### config.mk
export PLATFORM = asap7
export DESIGN_NAME = cordic_rotation_seq_flat
export DESIGN_NICKNAME = d
export VERILOG_FILES = /design/src/rtl/cordic_rotation_seq_if.sv /design/src/rtl/cordic_rotation_seq.sv /design/src/flat_wrapper.sv
export SDC_FILE = /design/constraint.sdc
export NUM_CORES = 1
export LEC_CHECK = 0
export ABC_CLOCK_PERIOD_IN_PS = 1380
export BUFFER_PORTS_ARGS = -buffer_cell BUFx2_ASAP7_75t_R
export CELL_PAD_IN_SITES_DETAIL_PLACEMENT = 1
export CELL_PAD_IN_SITES_GLOBAL_PLACEMENT = 2
export CORE_MARGIN = 2
export CORE_UTILIZATION = 40
export CORNER = WC
export CTS_CLUSTER_DIAMETER = 20
export DETAILED_ROUTE_END_ITERATION = 8
export PLACE_DENSITY_LB_ADDON = 0.1
export REMOVE_ABC_BUFFERS = 1
export SLEW_MARGIN = 15
export SYNTH_ARGS = -nofsm -noshare
export SYNTH_HDL_FRONTEND = slang
export SYNTH_SLANG_ARGS = --single-unit
### constraint.sdc
# times in ps, capacitances in fF
create_clock -name clk -period 1380 [get_ports clk]
set_input_delay 276 -clock clk [delete_from_list [all_inputs] [get_ports clk]]
set_output_delay 276 -clock clk [all_outputs]
set_load 1 [all_outputs]
### src/rtl/cordic_rotation_seq_if.sv
// Handshake and data bundle for the sequential rotation-mode CORDIC engine.
// The master drives the request and operands; the slave returns status and the rotated vector.
interface cordic_rotation_seq_if;
    logic               start;
    logic signed [16:0] x_in;
    logic signed [16:0] y_in;
    logic signed [15:0] angle_in;
    logic               busy;
    logic               done;
    logic signed [16:0] x_out;
    logic signed [16:0] y_out;
    logic signed [15:0] residual_out;

    modport master (
        output start,
        output x_in,
        output y_in,
        output angle_in,
        input  busy,
        input  done,
        input  x_out,
        input  y_out,
        input  residual_out
    );

    modport slave (
        input  start,
        input  x_in,
        input  y_in,
        input  angle_in,
        output busy,
        output done,
        output x_out,
        output y_out,
        output residual_out
    );
endinterface

### src/rtl/cordic_rotation_seq.sv
// Sequential rotation-mode CORDIC, one micro-rotation per clock, 8 iterations, start/done handshake.
// Define CORDIC_GAIN_COMP_EN to add a one-cycle 1/K gain-compensation state (latency 10 vs 9).
module cordic_rotation_seq (
    input  logic                 clk,
    input  logic                 rst,
    cordic_rotation_seq_if.slave bus
);

    typedef enum logic [1:0] {StIdle, StIter, StComp, StDone} state_e;

    state_e             state_q;
    logic [2:0]         iter_q;
    logic signed [16:0] x_q;
    logic signed [16:0] y_q;
    logic signed [15:0] z_q;

    logic signed [16:0] x_sh;
    logic signed [16:0] y_sh;
    logic signed [15:0] atan_val;
    logic signed [16:0] x_rot;
    logic signed [16:0] y_rot;
    logic signed [15:0] z_rot;

    // atan(2^-i) in the 0x4000 = 45 degree scaled-angle format
    function automatic logic signed [15:0] atan_lut(input logic [2:0] idx);
        logic signed [15:0] val;
        case (idx)
            3'd0:    val = 16'sh4000;
            3'd1:    val = 16'sh25C8;
            3'd2:    val = 16'sh13F6;
            3'd3:    val = 16'sh0A22;
            3'd4:    val = 16'sh0516;
            3'd5:    val = 16'sh028C;
            3'd6:    val = 16'sh0146;
            default: val = 16'sh00A3;
        endcase
        return val;
    endfunction

`ifdef CORDIC_GAIN_COMP_EN
    // v * (2^-1 + 2^-3 - 2^-6 - 2^-9 - 2^-13) ~= v / 1.64676
    function automatic logic signed [16:0] gain_comp(input logic signed [16:0] v);
        return (v >>> 1) + (v >>> 3) - (v >>> 6) - (v >>> 9) - (v >>> 13);
    endfunction
`endif

    always_comb begin
        x_sh     = x_q >>> iter_q;
        y_sh     = y_q >>> iter_q;
        atan_val = atan_lut(iter_q);
        x_rot    = x_q;
        y_rot    = y_q;
        z_rot    = z_q;
        // Rotate toward the residual angle: sign of z picks the direction
        if (!z_q[15]) begin
            x_rot = x_q - y_sh;
            y_rot = y_q + x_sh;
            z_rot = z_q - atan_val;
        end else begin
            x_rot = x_q + y_sh;
            y_rot = y_q - x_sh;
            z_rot = z_q + atan_val;
        end
    end

    always_ff @(posedge clk) begin
        if (rst) begin
            state_q          <= StIdle;
            iter_q           <= 3'd0;
            x_q              <= '0;
            y_q              <= '0;
            z_q              <= '0;
            bus.busy         <= 1'b0;
            bus.done         <= 1'b0;
            bus.x_out        <= '0;
            bus.y_out        <= '0;
            bus.residual_out <= '0;
        end else begin
            bus.done <= 1'b0;
            case (state_q)
                StIdle: begin
                    if (bus.start) begin
                        x_q      <= bus.x_in;
                        y_q      <= bus.y_in;
                        z_q      <= bus.angle_in;
                        iter_q   <= 3'd0;
                        bus.busy <= 1'b1;
                        state_q  <= StIter;
                    end
                end
                StIter: begin
                    x_q    <= x_rot;
                    y_q    <= y_rot;
                    z_q    <= z_rot;
                    iter_q <= iter_q + 3'd1;
                    if (iter_q == 3'd7) begin
`ifdef CORDIC_GAIN_COMP_EN
                        state_q <= StComp;
`else
                        state_q <= StDone;
`endif
                    end
                end
`ifdef CORDIC_GAIN_COMP_EN
                StComp: begin
                    x_q     <= gain_comp(x_q);
                    y_q     <= gain_comp(y_q);
                    state_q <= StDone;
                end
`endif
                StDone: begin
                    bus.x_out        <= x_q;
                    bus.y_out        <= y_q;
                    bus.residual_out <= z_q;
                    bus.done         <= 1'b1;
                    bus.busy         <= 1'b0;
                    state_q          <= StIdle;
                end
                default: state_q <= StIdle;
            endcase
        end
    end

endmodule

### src/flat_wrapper.sv
// flat-port wrapper written by rule: the top's interface ports become plain ports
module cordic_rotation_seq_flat 
  (clk, rst, bus_start, bus_x_in, bus_y_in, bus_angle_in, bus_busy, bus_done, bus_x_out, bus_y_out, bus_residual_out);
  cordic_rotation_seq_if bus_i ();
  input  logic clk;
  input  logic rst;
  input wire logic [$bits(bus_i.start)-1:0] bus_start;
  input wire logic [$bits(bus_i.x_in)-1:0] bus_x_in;
  input wire logic [$bits(bus_i.y_in)-1:0] bus_y_in;
  input wire logic [$bits(bus_i.angle_in)-1:0] bus_angle_in;
  output wire logic [$bits(bus_i.busy)-1:0] bus_busy;
  output wire logic [$bits(bus_i.done)-1:0] bus_done;
  output wire logic [$bits(bus_i.x_out)-1:0] bus_x_out;
  output wire logic [$bits(bus_i.y_out)-1:0] bus_y_out;
  output wire logic [$bits(bus_i.residual_out)-1:0] bus_residual_out;
  assign bus_i.start = bus_start;
  assign bus_i.x_in = bus_x_in;
  assign bus_i.y_in = bus_y_in;
  assign bus_i.angle_in = bus_angle_in;
  assign bus_busy = bus_i.busy;
  assign bus_done = bus_i.done;
  assign bus_x_out = bus_i.x_out;
  assign bus_y_out = bus_i.y_out;
  assign bus_residual_out = bus_i.residual_out;
  cordic_rotation_seq u_core (.clk(clk), .rst(rst), .bus(bus_i));
endmodule
# Word-level counts from Yosys, hierarchy flattened
# Index checks and enable logic that the tools add are counted.
# classes
n_addsub,7
mul,0
div,0
n_lt_le_gt_ge,0
eq_ne,11
shift,2
mux,18
n_bitwise,0
reduce_logical,7
# ops
op,count
15-bit case mux with 7 select lines,1
17-bit 2-to-1 mux,4
17-bit case mux with 2 select lines,2
17-bit adder,2
17-bit by 3-bit >>> shifter with 17-bit output,2
17-bit subtractor,2
16-bit 2-to-1 mux,2
16-bit case mux with 2 select lines,1
16-bit adder,1
16-bit subtractor,1
3-bit == test (second input constant),4
3-bit by 2-bit == test with 1-bit output (second input constant),2
3-bit case mux with 2 select lines,1
2-bit AND reduction,3
2-bit 2-to-1 mux,2
2-bit case mux with 2 select lines,1
2-bit nonzero test,2
3-bit by 1-bit adder with 3-bit output (second input constant),1
3-bit by 1-bit == test with 1-bit output (second input constant),1
3-bit logical NOT,1
3-bit 2-to-1 mux,1
2-bit by 1-bit == test with 1-bit output (second input constant),1
2-bit == test (second input constant),1
2-bit logical NOT,1
other kinds (4),5
# word_totals
register_bits,107
latch_bits,0
ramBits,0
rom_bits,0
input_bits,53
wordCells,55
n_memories,0

# Depth between registers and ports, before layout
# Gate-level depths: netlist of the first run.
# depth
ltp_word,5
mapped_depth,22
ltp_nobuf,17

# Least setup slack after synthesis of the first run
# No wires, ideal clock.
# synth_timing
path_type,register -> register
startpoint,reg u_core.z_q[15]
endpoint,reg u_core.z_q[14]
arrival_ps,1072.0
setup_slack_ps,299.5
stages_incl_launch_ff,23
path_buffers,6
period_less_slack_ps,1080.5
path_cell_list,DFFHQNx1 > BUFx2 > BUFx2 > BUFx2 > BUFx2 > BUFx2 > AO21x1 > NAND2x1 > FAx1 > AND2x2 > AO31x2 > OA33x2 > OA31x2 > AO21x1 > AOI21x1 > AO222x2 > AO221x1 > AND2x2 > AO211x2 > OR5x1 > AND3x1 > OA211x2 > BUFx2
# synth_between
elab_chain_len,2
# synth_lines
element,line,text
from (decl),cordic_rotation_seq.sv:15,logic signed [15:0] z_q;
from (signal assigned),cordic_rotation_seq.sv:85,z_q <= bus.angle_in;
from (signal assigned),cordic_rotation_seq.sv:94,z_q <= z_rot;
16-bit 2-to-1 mux,cordic_rotation_seq.sv:55,if (!z_q[15]) begin
16-bit case mux with 2 select lines,cordic_rotation_seq.sv:80,case (state_q)
# No other way between the ends.
# A chain may end at the register's enable or synchronous reset.

# Final worst setup path of the first run
# layout_timing
startpoint,reg u_core.iter_q[0]
endpoint,reg u_core.z_q[14]
# layout_between
elab_chain_len,5
elab_cells_between_ends,12
cone_classes,add/sub (2); eq/ne (6); mux (3); reduce/logical (1)
# layout_lines
element,line,text
from (decl),cordic_rotation_seq.sv:12,logic [2:0] iter_q;
from (signal assigned),cordic_rotation_seq.sv:95,iter_q <= iter_q + 3'd1;
"3-bit == test, or another cell as far along",cordic_rotation_seq.sv:27,case (idx)
15-bit case mux with 7 select lines (*),cordic_rotation_seq.sv:27,
16-bit subtractor or 16-bit adder (tied branches),"cordic_rotation_seq.sv:58, cordic_rotation_seq.sv:62",
16-bit 2-to-1 mux (*),cordic_rotation_seq.sv:55,
16-bit case mux with 2 select lines (*),cordic_rotation_seq.sv:80,
# Mark *: on every way between the ends. The rest lies on a longest branch, timed or not.

==> results of run 1 <==
-- routing by layer --
layer  track usage  vias to the layer above  routed length (um)
M1               -                     4970                   -
M2           0.224                     7538                2140
M3           0.168                      490                2110
M4          0.0184                       60                 260
M5          0.0162                        0                  76
M6               0                        0                   0
M7               0                        -                   0
-- power groups by stage --
| stage | sequential [W] | clock [W] | combinational [W] |
|---|---|---|---|
| 6_report | 0.0000974 | 0.0000405 | 0.000241 |
| 5_1_grt | 0.0000984 | 0.0000433 | 0.000252 |
| 4_1_cts | 0.0000974 | 0.0000412 | 0.000241 |
| 3_5_place_dp | 0.000101 | 0 | 0.000240 |
| 3_3_place_gp | 0.000101 | 0 | 0.000240 |
| 2_1_floorplan | 0.0000982 | 0 | 0.000214 |
-- cells by family (layout without fill, tap and decap cells) --
group | Yosys count | after routing | synth area share
AO/OA/AOI/OAI | 449 | 449 | 0.324
buffers and inverters | 316 | 264 | 0.123
adder cells (fa/ha/maj) | 25 | 25 | 0.0211
XOR/XNOR | 99 | 99 | 0.0947
AND/OR/NAND/NOR | 464 | 464 | 0.253
flip-flops | 107 | 107 | 0.184
-- flip-flops by register name (all words and copies together) (netlist names) --
signal and flops:
u_core.bus.x_out 17, u_core.bus.y_out 17, u_core.x_q 17, u_core.y_q 17, u_core.bus.residual_out 16, u_core.z_q 16
u_core.iter_q 3, u_core.state_q 2, u_core.bus.busy 1, u_core.bus.done 1
-- final cells by class --
class / instances / area (um2) / area share
Timing Repair Buffer: 124 / 9.39 / 0.0553
Sequential cell: 107 / 31.3 / 0.184
Clock inverter: 5 / 0.642 / 0.00378
Clock buffer: 11 / 1.11 / 0.00653
Tap cell: 150 / 4.37 / 0.0258
Multi-Input combinational cell: 1037 / 117 / 0.692
Inverter: 124 / 5.51 / 0.0325
-- per-stage QoR --
stage	hold WS [ps]	cell area, um2	instances	setup TNS (ps)	utilization
final	106	170	1558	0	0.408
after CTS	106	169	1556	0	0.408
after global placement	106	168	1540	0	0.404
after floorplan	98.0	154	1268	-418	-
after detailed placement	105	168	1540	0	0.404
after global routing	113	170	1558	0	0.408
-- cells in the final DEF, fill, tap and decap left out, types with 5 or more instances in the layout --
master,instances
NOR3x1,15
AND3x1,35
AO22x1,7
OR4x1,15
AO31x2,8
OA22x2,7
XOR2x2,19
OA31x2,15
BUFx4,9
AO32x1,17
AO21x1,69
AND4x1,12
OAI21x1,17
XNOR2x2,69
AO211x2,7
OR3x1,93
AOI22x1,5
OA21x2,76
BUFx2,115
AOI21x1,20
OA211x2,154
AO221x1,21
XNOR2x1,11
AND2x2,59
INVx1,119
OR2x2,30
NOR2x1,37
DFFHQNx1,103
NAND2x1,148
OR5x1,12
MAJx2,21
AOI211x1,12
-- worst paths after layout --
check	cells past startpoint	slack (ps)	endpoint	startpoint
setup / recovery	18	316	u_core.z_q[14]$_SDFFE_PP0P_	u_core.iter_q[0]$_SDFFE_PP0P_
hold / removal	1	106	u_core.z_q[0]$_SDFFE_PP0P_	u_core.z_q[0]$_SDFFE_PP0P_
setup reg to reg	18	316	u_core.z_q[14]$_SDFFE_PP0P_	u_core.iter_q[0]$_SDFFE_PP0P_
hold reg to reg	1	106	u_core.z_q[0]$_SDFFE_PP0P_	u_core.z_q[0]$_SDFFE_PP0P_
-- synth_stat cells, types with 8 or more instances --
cell | instances | area (um2)
NOR2x1 | 37 | 3.24
OA31x2 | 15 | 3.28
AND2x2 | 59 | 5.16
BUFx3 | 11 | 0.962
OAI21x1 | 17 | 1.98
NOR3x1 | 15 | 2.41
AND3x1 | 35 | 3.06
OA21x2 | 76 | 7.76
XNOR2x1 | 11 | 1.92
AOI211x1 | 12 | 2.10
OR2x2 | 30 | 2.62
AO31x2 | 8 | 1.87
XNOR2x2 | 69 | 11.1
OR3x1 | 93 | 8.14
AND4x1 | 12 | 1.22
OR5x1 | 12 | 1.40
OA211x2 | 154 | 18.0
AOI21x1 | 20 | 2.33
BUFx2 | 170 | 12.4
AO221x1 | 21 | 3.06
XOR2x2 | 19 | 3.05
OR4x1 | 15 | 1.53
MAJx2 | 21 | 2.76
AO21x1 | 69 | 6.04
NAND2x1 | 148 | 12.9
DFFHQNx1 | 107 | 31.2
INVx1 | 122 | 5.34
AO32x1 | 17 | 1.98
-- worst register-to-register path, stage by stage, from the launching register on --
cell	delay [ps]
DFFHQNx3	156
BUFx3	128
OR2x2	80
OR3x1	27
INVx1	20
FAx1	58
AND2x2	57
AO31x2	37
OA33x2	40
OA31x2	43
AO21x1	40
NAND3x1	25
AO222x2	72
AO221x1	54
AND2x2	36
AO211x2	44
OR5x1	70
AND3x1	27
OA211x2	52
==> report_table.html, run 1 <==
<table>
<tr><th>Metric</th><th>Value</th></tr>
<tr><th colspan="2">Cells and area</th></tr>
<tr><td>Layout area overhead</td><td>0.215%</td></tr>
<tr><td>Count of fill cells added during filler insertion</td><td>2,686</td></tr>
<tr><td>Number of antenna diodes</td><td>0</td></tr>
<tr><td>Share of post-route cells with drive strength above 1</td><td>0.444</td></tr>
<tr><td>Final net count</td><td>1,460</td></tr>
<tr><th colspan="2">Critical path</th></tr>
<tr><td>Required time at the endpoint of the critical path</td><td>1487 ps</td></tr>
<tr><td>Arrival time reported for the critical path endpoint</td><td>1171 ps</td></tr>
<tr><td>Class of the most critical setup path</td><td>flop to flop</td></tr>
<tr><td>Critical Path, Cell by Cell</td><td>BUFx3 -&gt; OR2x2 -&gt; OR3x1 -&gt; INVx1 -&gt; FAx1 -&gt; AND2x2 -&gt; AO31x2 -&gt; OA33x2 -&gt; OA31x2 -&gt; AO21x1 -&gt; NAND3x1 -&gt; AO222x2 -&gt; AO221x1 -&gt; AND2x2 -&gt; AO211x2 -&gt; OR5x1 -&gt; AND3x1 -&gt; OA211x2</td></tr>
<tr><td>Critical Path Max Stage Delay</td><td>156 ps</td></tr>
<tr><td>Launching element type of the critical path</td><td>flop</td></tr>
<tr><td>Crit-path leading delay family</td><td>compound AO/OA/AOI/OAI gates</td></tr>
<tr><td>Most used cell, CP</td><td>AND2x2</td></tr>
<tr><td>Kind of end point of the critical path</td><td>flop</td></tr>
<tr><td>Count of buffering cells on the critical path with inverters included</td><td>2</td></tr>
<tr><td>CP max-delay cell</td><td>DFFHQNx3</td></tr>
<tr><td>Max FO, Critical Path</td><td>52</td></tr>
<tr><th colspan="2">Timing</th></tr>
<tr><td>Period utilisation layout</td><td>0.771</td></tr>
<tr><td>Setup repair after global routing missed its margin</td><td>false</td></tr>
<tr><td>F_max</td><td>0.940 GHz</td></tr>
<tr><td>Crit path setup slack, layout</td><td>316 ps</td></tr>
<tr><td>Fin. max-slew vios</td><td>0</td></tr>
<tr><td>Final critical-path required period</td><td>1064 ps</td></tr>
<tr><td>Relative slew margins</td><td>0.218</td></tr>
<tr><td>Hold Violations, Final</td><td>0</td></tr>
<tr><td>Worst Tran Pin Value</td><td>250 ps</td></tr>
<tr><td>Count of endpoints failing setup in the final report</td><td>0</td></tr>
<tr><td>Maximum clock skew at final layout</td><td>14.0 ps</td></tr>
<tr><th colspan="2">Yosys</th></tr>
<tr><td>Synth warnings</td><td>1</td></tr>
<tr><td>Ys flop type</td><td>DFFHQNx1</td></tr>
<tr><td>Fraction of registers with async set/reset</td><td>0</td></tr>
<tr><td>Synthesized cell area</td><td>169 um2</td></tr>
<tr><td>Count of mapped cells out of synthesis</td><td>1,460</td></tr>
<tr><td>Average footprint of a synthesized cell</td><td>0.116 um2</td></tr>
<tr><td>Fraction of the yosys area taken by sequential cells</td><td>0.184</td></tr>
<tr><td>Number of distinct standard cells referenced by the synthesized netlist</td><td>44</td></tr>
<tr><td>Number of register bits inferred by synthesis</td><td>107</td></tr>
<tr><th colspan="2">Clocking</th></tr>
<tr><td>Number of buffers on the longest clock path</td><td>2</td></tr>
<tr><td>Clock latency of the later-clocked register in the worst-skew pair</td><td>113 ps</td></tr>
<tr><td># resized after CTS</td><td>0</td></tr>
<tr><td>Hold Buf Count CTS</td><td>0</td></tr>
<tr><td>TritonCTS clock tree</td><td>done</td></tr>
<tr><td>CTS Buf Count</td><td>9</td></tr>
<tr><td>Setup bufs post-CTS</td><td>0</td></tr>
<tr><td>H-tree lvl count</td><td>3</td></tr>
<tr><td>Root buffer cell</td><td>BUFx4</td></tr>
<tr><td>Clock transition at the registers of the reported paths</td><td>48 ps</td></tr>
<tr><td>TritonCTS Sinks</td><td>107</td></tr>
<tr><th colspan="2">Run status</th></tr>
<tr><td>Result of the run</td><td>completed</td></tr>
<tr><th colspan="2">Placed design</th></tr>
<tr><td>Post-DP HPWL</td><td>3380 um</td></tr>
<tr><td>RD Place Congestion</td><td>0.574</td></tr>
<tr><td>Buffers on Ports</td><td>104</td></tr>
<tr><td>Pre-CTS WS</td><td>322 ps</td></tr>
<tr><th colspan="2">Global routing</th></tr>
<tr><td>Remaining global-route overflow</td><td>0</td></tr>
<tr><td>Combined global-route utilization of all metal layers</td><td>0.0881</td></tr>
<tr><td>Maximum number of pins on one net before global-route repair</td><td>62</td></tr>
<tr><td>Global-route wire length before repair</td><td>6810 um</td></tr>
<tr><td>Number of global-route vias before repair</td><td>11,700</td></tr>
<tr><th colspan="2">Floorplan</th></tr>
<tr><td>Placeable core region</td><td>416 um2</td></tr>
<tr><td>Count of pins on the block boundary</td><td>105</td></tr>
<tr><td>Die span in y</td><td>24.6 um</td></tr>
<tr><td>Placement Rows</td><td>75</td></tr>
<tr><td>DIE WIDTH</td><td>24.6 um</td></tr>
<tr><td>Starting Density</td><td>0.407</td></tr>
<tr><td>DIE AREA</td><td>604 um2</td></tr>
<tr><th colspan="2">Power</th></tr>
<tr><td>Switching power total</td><td>0.000155 W</td></tr>
<tr><td>Max IR drop VDD</td><td>0.485 mV</td></tr>
<tr><td>LEAKAGE</td><td>2030 nW</td></tr>
<tr><td>Internal power component</td><td>0.000222 W</td></tr>
<tr><td>Portion of total power attributed to sequential cells</td><td>0.257</td></tr>
<tr><td>Share of total power in the clock network</td><td>0.107</td></tr>
<tr><td>Power Dens Cells</td><td>2240 mW/mm2</td></tr>
<tr><td>Net Sw Frac</td><td>0.409</td></tr>
<tr><td>Combinational cell fraction of total power</td><td>0.636</td></tr>
<tr><td>Overall power of the completed layout</td><td>0.000379 W</td></tr>
<tr><th colspan="2">Drt</th></tr>
<tr><td>WL final</td><td>4600 um</td></tr>
<tr><td>Average detailed-routed wire length per instance</td><td>2.95 um</td></tr>
<tr><td>Overall via count from detail_route</td><td>13,100</td></tr>
<tr><td>Detailed-router iteration count before antenna repair</td><td>4</td></tr>
<tr><td>Via/cell ratio</td><td>8.38</td></tr>
<tr><td>Drt initial violations</td><td>275</td></tr>
<tr><td>Post-detailed-route count of antenna-violating nets</td><td>0</td></tr>
<tr><td>DR DRC count</td><td>0</td></tr>
<tr><th colspan="2">Min path</th></tr>
<tr><td>Class of the worst hold path</td><td>flop to flop</td></tr>
<tr><th colspan="2">Run</th></tr>
<tr><td>Number of max-cap violations</td><td>0</td></tr>
</table>
No activity file was read; power rests on OpenSTA's default activity.
==> run 2: changes to the inputs <==
--- a/config.mk
+++ b/config.mk
@@ -5,7 +5,7 @@
 export SDC_FILE = /design/constraint.sdc
 export NUM_CORES = 1
 export LEC_CHECK = 0
-export ABC_CLOCK_PERIOD_IN_PS = 1380
+export ABC_CLOCK_PERIOD_IN_PS = 1050
 export BUFFER_PORTS_ARGS = -buffer_cell BUFx2_ASAP7_75t_R
 export CELL_PAD_IN_SITES_DETAIL_PLACEMENT = 1
 export CELL_PAD_IN_SITES_GLOBAL_PLACEMENT = 2
==> constraint.sdc (replaced) <==
# times in ps, capacitances in fF
create_clock -name clk -period 1050 [get_ports clk]
set_input_delay 210 -clock clk [delete_from_list [all_inputs] [get_ports clk]]
set_output_delay 210 -clock clk [all_outputs]
set_load 1 [all_outputs]
==> run 2 against run 1 <==
Sequential share of layout area fell by 0.098 points. Clock skew fell by 3.4 ps. Critical endpoint is now u_core.y_q[14]$_SDFFE_PP0P_. Register-to-register slack got worse by 250 ps. Final area rose by 0.53%. Non-clock buffer count rose by 14. Core utilization rose by 0.22 points. Clock-buffer cell count rose by 1. Via count rose by 0.41%. Setup slack got worse by 250 ps.
==> report_table.html, run 2 (synthesized netlist as in run 1, its figures left out) <==
<table>
<tr><th>Metric</th><th>Value</th></tr>
<tr><th colspan="2">Timing</th></tr>
<tr><td>Period utilisation layout</td><td>0.942</td></tr>
<tr><td>Worst Tran Pin Value</td><td>207 ps</td></tr>
<tr><td>Relative slew margins</td><td>0.354</td></tr>
<tr><td>Count of endpoints failing setup in the final report</td><td>0</td></tr>
<tr><td>Final critical-path required period</td><td>989 ps</td></tr>
<tr><td>Final Hold Slack</td><td>107 ps</td></tr>
<tr><td>Setup repair after global routing missed its margin</td><td>false</td></tr>
<tr><td>Fin. max-slew vios</td><td>0</td></tr>
<tr><td>F_max</td><td>1.01 GHz</td></tr>
<tr><td>Hold Violations, Final</td><td>0</td></tr>
<tr><td>Maximum clock skew at final layout</td><td>10.6 ps</td></tr>
<tr><td>Crit path setup slack, layout</td><td>61.3 ps</td></tr>
<tr><th colspan="2">Clocking</th></tr>
<tr><td>Number of buffers on the longest clock path</td><td>2</td></tr>
<tr><td>Setup bufs post-CTS</td><td>0</td></tr>
<tr><td>TritonCTS clock tree</td><td>done</td></tr>
<tr><td># resized after CTS</td><td>0</td></tr>
<tr><td>CTS Buf Count</td><td>9</td></tr>
<tr><td>Hold Buf Count CTS</td><td>0</td></tr>
<tr><td>Clock transition at the registers of the reported paths</td><td>51 ps</td></tr>
<tr><td>H-tree lvl count</td><td>3</td></tr>
<tr><td>TritonCTS Sinks</td><td>107</td></tr>
<tr><td>Root buffer cell</td><td>BUFx4</td></tr>
<tr><td>Clock latency of the later-clocked register in the worst-skew pair</td><td>111 ps</td></tr>
<tr><th colspan="2">Critical path</th></tr>
<tr><td>Register-to-Register Path Depth</td><td>14</td></tr>
<tr><td>Worst flop-to-flop path endpoint</td><td>u_core.y_q[14]$_SDFFE_PP0P_</td></tr>
<tr><td>CP max-delay cell</td><td>DFFHQNx3</td></tr>
<tr><td>Crit-path leading delay family</td><td>simple AND/OR/NAND/NOR gates</td></tr>
<tr><td>R2R Path Start</td><td>u_core.iter_q[1]$_SDFFE_PP0P_</td></tr>
<tr><td>Count of buffering cells on the critical path with inverters included</td><td>1</td></tr>
<tr><td>Arrival time reported for the critical path endpoint</td><td>1071 ps</td></tr>
<tr><td>Most used cell, CP</td><td>XNOR2x1</td></tr>
<tr><td>Critical Path Max Stage Delay</td><td>155 ps</td></tr>
<tr><td>Max FO, Critical Path</td><td>60</td></tr>
<tr><td>Launch point of the critical path</td><td>u_core.iter_q[1]$_SDFFE_PP0P_</td></tr>
<tr><td>Critical Path, Cell by Cell</td><td>BUFx6f -&gt; NAND2x1 -&gt; OA211x2 -&gt; OR5x1 -&gt; AO221x1 -&gt; OR4x1 -&gt; OA21x2 -&gt; XNOR2x1 -&gt; XNOR2x1 -&gt; AND5x1 -&gt; OA211x2 -&gt; OR3x1 -&gt; XNOR2x1 -&gt; AOI211x1</td></tr>
<tr><td>Launching element type of the critical path</td><td>flop</td></tr>
<tr><td>Kind of end point of the critical path</td><td>flop</td></tr>
<tr><td>Class of the most critical setup path</td><td>flop to flop</td></tr>
<tr><td>Required time at the endpoint of the critical path</td><td>1132 ps</td></tr>
<tr><td>Reg2Reg Setup Slack</td><td>61 ps</td></tr>
<tr><th colspan="2">Global routing</th></tr>
<tr><td>Combined global-route utilization of all metal layers</td><td>0.0893</td></tr>
<tr><td>Maximum number of pins on one net before global-route repair</td><td>64</td></tr>
<tr><td>Global-route wire length before repair</td><td>6860 um</td></tr>
<tr><td>Remaining global-route overflow</td><td>0</td></tr>
<tr><td>Number of global-route vias before repair</td><td>11,600</td></tr>
<tr><th colspan="2">Power</th></tr>
<tr><td>Net Sw Frac</td><td>0.407</td></tr>
<tr><td>Combinational cell fraction of total power</td><td>0.645</td></tr>
<tr><td>LEAKAGE</td><td>2050 nW</td></tr>
<tr><td>Power Dens Cells</td><td>2940 mW/mm2</td></tr>
<tr><td>Portion of total power attributed to sequential cells</td><td>0.248</td></tr>
<tr><td>Internal power component</td><td>0.000295 W</td></tr>
<tr><td>Switching power total</td><td>0.000204 W</td></tr>
<tr><td>Share of total power in the clock network</td><td>0.107</td></tr>
<tr><td>Max IR drop VDD</td><td>0.842 mV</td></tr>
<tr><th colspan="2">Cells and area</th></tr>
<tr><td>Share of post-route cells with drive strength above 1</td><td>0.449</td></tr>
<tr><td>Number of antenna diodes</td><td>0</td></tr>
<tr><td>Leading cell types in the layout, fill and taps excluded</td><td>154 x OA211x2, 148 x NAND2x1, 129 x BUFx2</td></tr>
<tr><td>Commonest non-fill, non-tap cell in the layout</td><td>OA211x2</td></tr>
<tr><td>Count of fill cells added during filler insertion</td><td>2,671</td></tr>
<tr><td>Layout area overhead</td><td>0.749%</td></tr>
<tr><td>Final net count</td><td>1,474</td></tr>
<tr><td>Post-Layout Cell Count</td><td>1,571</td></tr>
<tr><th colspan="2">Placed design</th></tr>
<tr><td>RD Place Congestion</td><td>0.587</td></tr>
<tr><td>Buffers on Ports</td><td>104</td></tr>
<tr><td>Inst Count DP</td><td>1,556</td></tr>
<tr><td>Pre-CTS WS</td><td>75.4 ps</td></tr>
<tr><td>Post-DP HPWL</td><td>3490 um</td></tr>
<tr><th colspan="2">Drt</th></tr>
<tr><td>Post-detailed-route count of antenna-violating nets</td><td>0</td></tr>
<tr><td>DR DRC count</td><td>0</td></tr>
<tr><td>Detailed-routed wire length on M4</td><td>272 um</td></tr>
<tr><td>Drt initial violations</td><td>338</td></tr>
<tr><td>Wire length the detailed router placed on M2</td><td>2150 um</td></tr>
<tr><td>Overall via count from detail_route</td><td>13,100</td></tr>
<tr><td>Detailed-router iteration count before antenna repair</td><td>4</td></tr>
<tr><td>WL final</td><td>4670 um</td></tr>
<tr><td>Via/cell ratio</td><td>8.35</td></tr>
<tr><td>Wire length on M3</td><td>2160 um</td></tr>
<tr><td>Average detailed-routed wire length per instance</td><td>2.97 um</td></tr>
<tr><th colspan="2">Floorplan</th></tr>
<tr><td>DIE WIDTH</td><td>24.6 um</td></tr>
<tr><td>Count of pins on the block boundary</td><td>105</td></tr>
<tr><td>Die span in y</td><td>24.6 um</td></tr>
<tr><td>Starting Density</td><td>0.407</td></tr>
<tr><td>DIE AREA</td><td>604 um2</td></tr>
<tr><td>Placement Rows</td><td>75</td></tr>
<tr><td>Placeable core region</td><td>416 um2</td></tr>
<tr><th colspan="2">Min path</th></tr>
<tr><td>Worst Hold Path EP</td><td>u_core.z_q[0]$_SDFFE_PP0P_</td></tr>
<tr><td>Cell depth of the worst hold path</td><td>1</td></tr>
<tr><td>HP Start</td><td>u_core.z_q[0]$_SDFFE_PP0P_</td></tr>
<tr><td>Class of the worst hold path</td><td>flop to flop</td></tr>
<tr><th colspan="2">Run status</th></tr>
<tr><td>Result of the run</td><td>completed</td></tr>
<tr><th colspan="2">Run</th></tr>
<tr><td>Number of max-cap violations</td><td>0</td></tr>
</table>
run 2: cell types whose count changed in the layout (fill, tap and decap cells not counted), sizes merged:
cell	delta
BUF	+15
CKINVDC	-1
INV	-1
run 2: worst register-to-register path, stage delays in order, from the launching register on:
cell and delay (ps):
DFFHQNx3 155, BUFx6f 103, NAND2x1 38, OA211x2 65, OR5x1 83, AO221x1 58
OR4x1 86, OA21x2 53, XNOR2x1 44, XNOR2x1 50, AND5x1 56, OA211x2 60
OR3x1 54, XNOR2x1 36, AOI211x1 22
run 2: worst max path at each step:
stage | to | slack (ps) | cells past startpoint
after detailed placement | u_core.z_q[14]$_SDFFE_PP0P_ | 75 | 17
final | u_core.y_q[14]$_SDFFE_PP0P_ | 61 | 14
after global routing | u_core.y_q[14]$_SDFFE_PP0P_ | 31 | 14
after global placement | u_core.y_q[14]$_SDFFE_PP0P_ | 84 | 14
after CTS | u_core.z_q[14]$_SDFFE_PP0P_ | 68 | 17
after floorplan | u_core.z_q[14]$_SDFFE_PP0P_ | -461 | 17
run 2: cell type report:
| cell class | instances | area [um2] | share of cell area |
|---|---|---|---|
| clock buffers | 12 | 1.31 | 0.00769 |
| clock inverters | 3 | 0.262 | 0.00154 |
| inverters | 124 | 5.51 | 0.0323 |
| multi-input cells | 1037 | 117 | 0.688 |
| flip-flops and latches | 107 | 31.3 | 0.184 |
| well taps | 150 | 4.37 | 0.0256 |
| repair buffers | 138 | 10.5 | 0.0614 |
run 2: per-stage QoR:
step | cell area [um2] | setup TNS, ps | total power, W | utilization
2_1_floorplan | 154 | -11374 | 0.000410 | -
3_3_place_gp | 169 | 0 | 0.000449 | 0.407
3_5_place_dp | 169 | 0 | 0.000450 | 0.407
4_1_cts | 171 | 0 | 0.000502 | 0.411
5_1_grt | 171 | 0 | 0.000521 | 0.411
6_report | 171 | 0 | 0.000501 | 0.411
run 2: metal layers:
layer	vias to the layer above	share of wire	GRT usage
M1	4995	-	-
M2	7527	0.46	0.226
M3	522	0.46	0.172
M4	65	0.058	0.0158
M5	2	0.019	0.0186
M6	0	0	0
M7	-	0	0
run 2: power groups by stage:
stage          combinational [W]  clock (W)  sequential [W]
2_1_floorplan           0.000281          0        0.000129
3_3_place_gp            0.000320          0        0.000129
3_5_place_dp            0.000321          0        0.000129
4_1_cts                 0.000323  0.0000550        0.000124
5_1_grt                 0.000337  0.0000584        0.000126
6_report                0.000323  0.0000537        0.000124
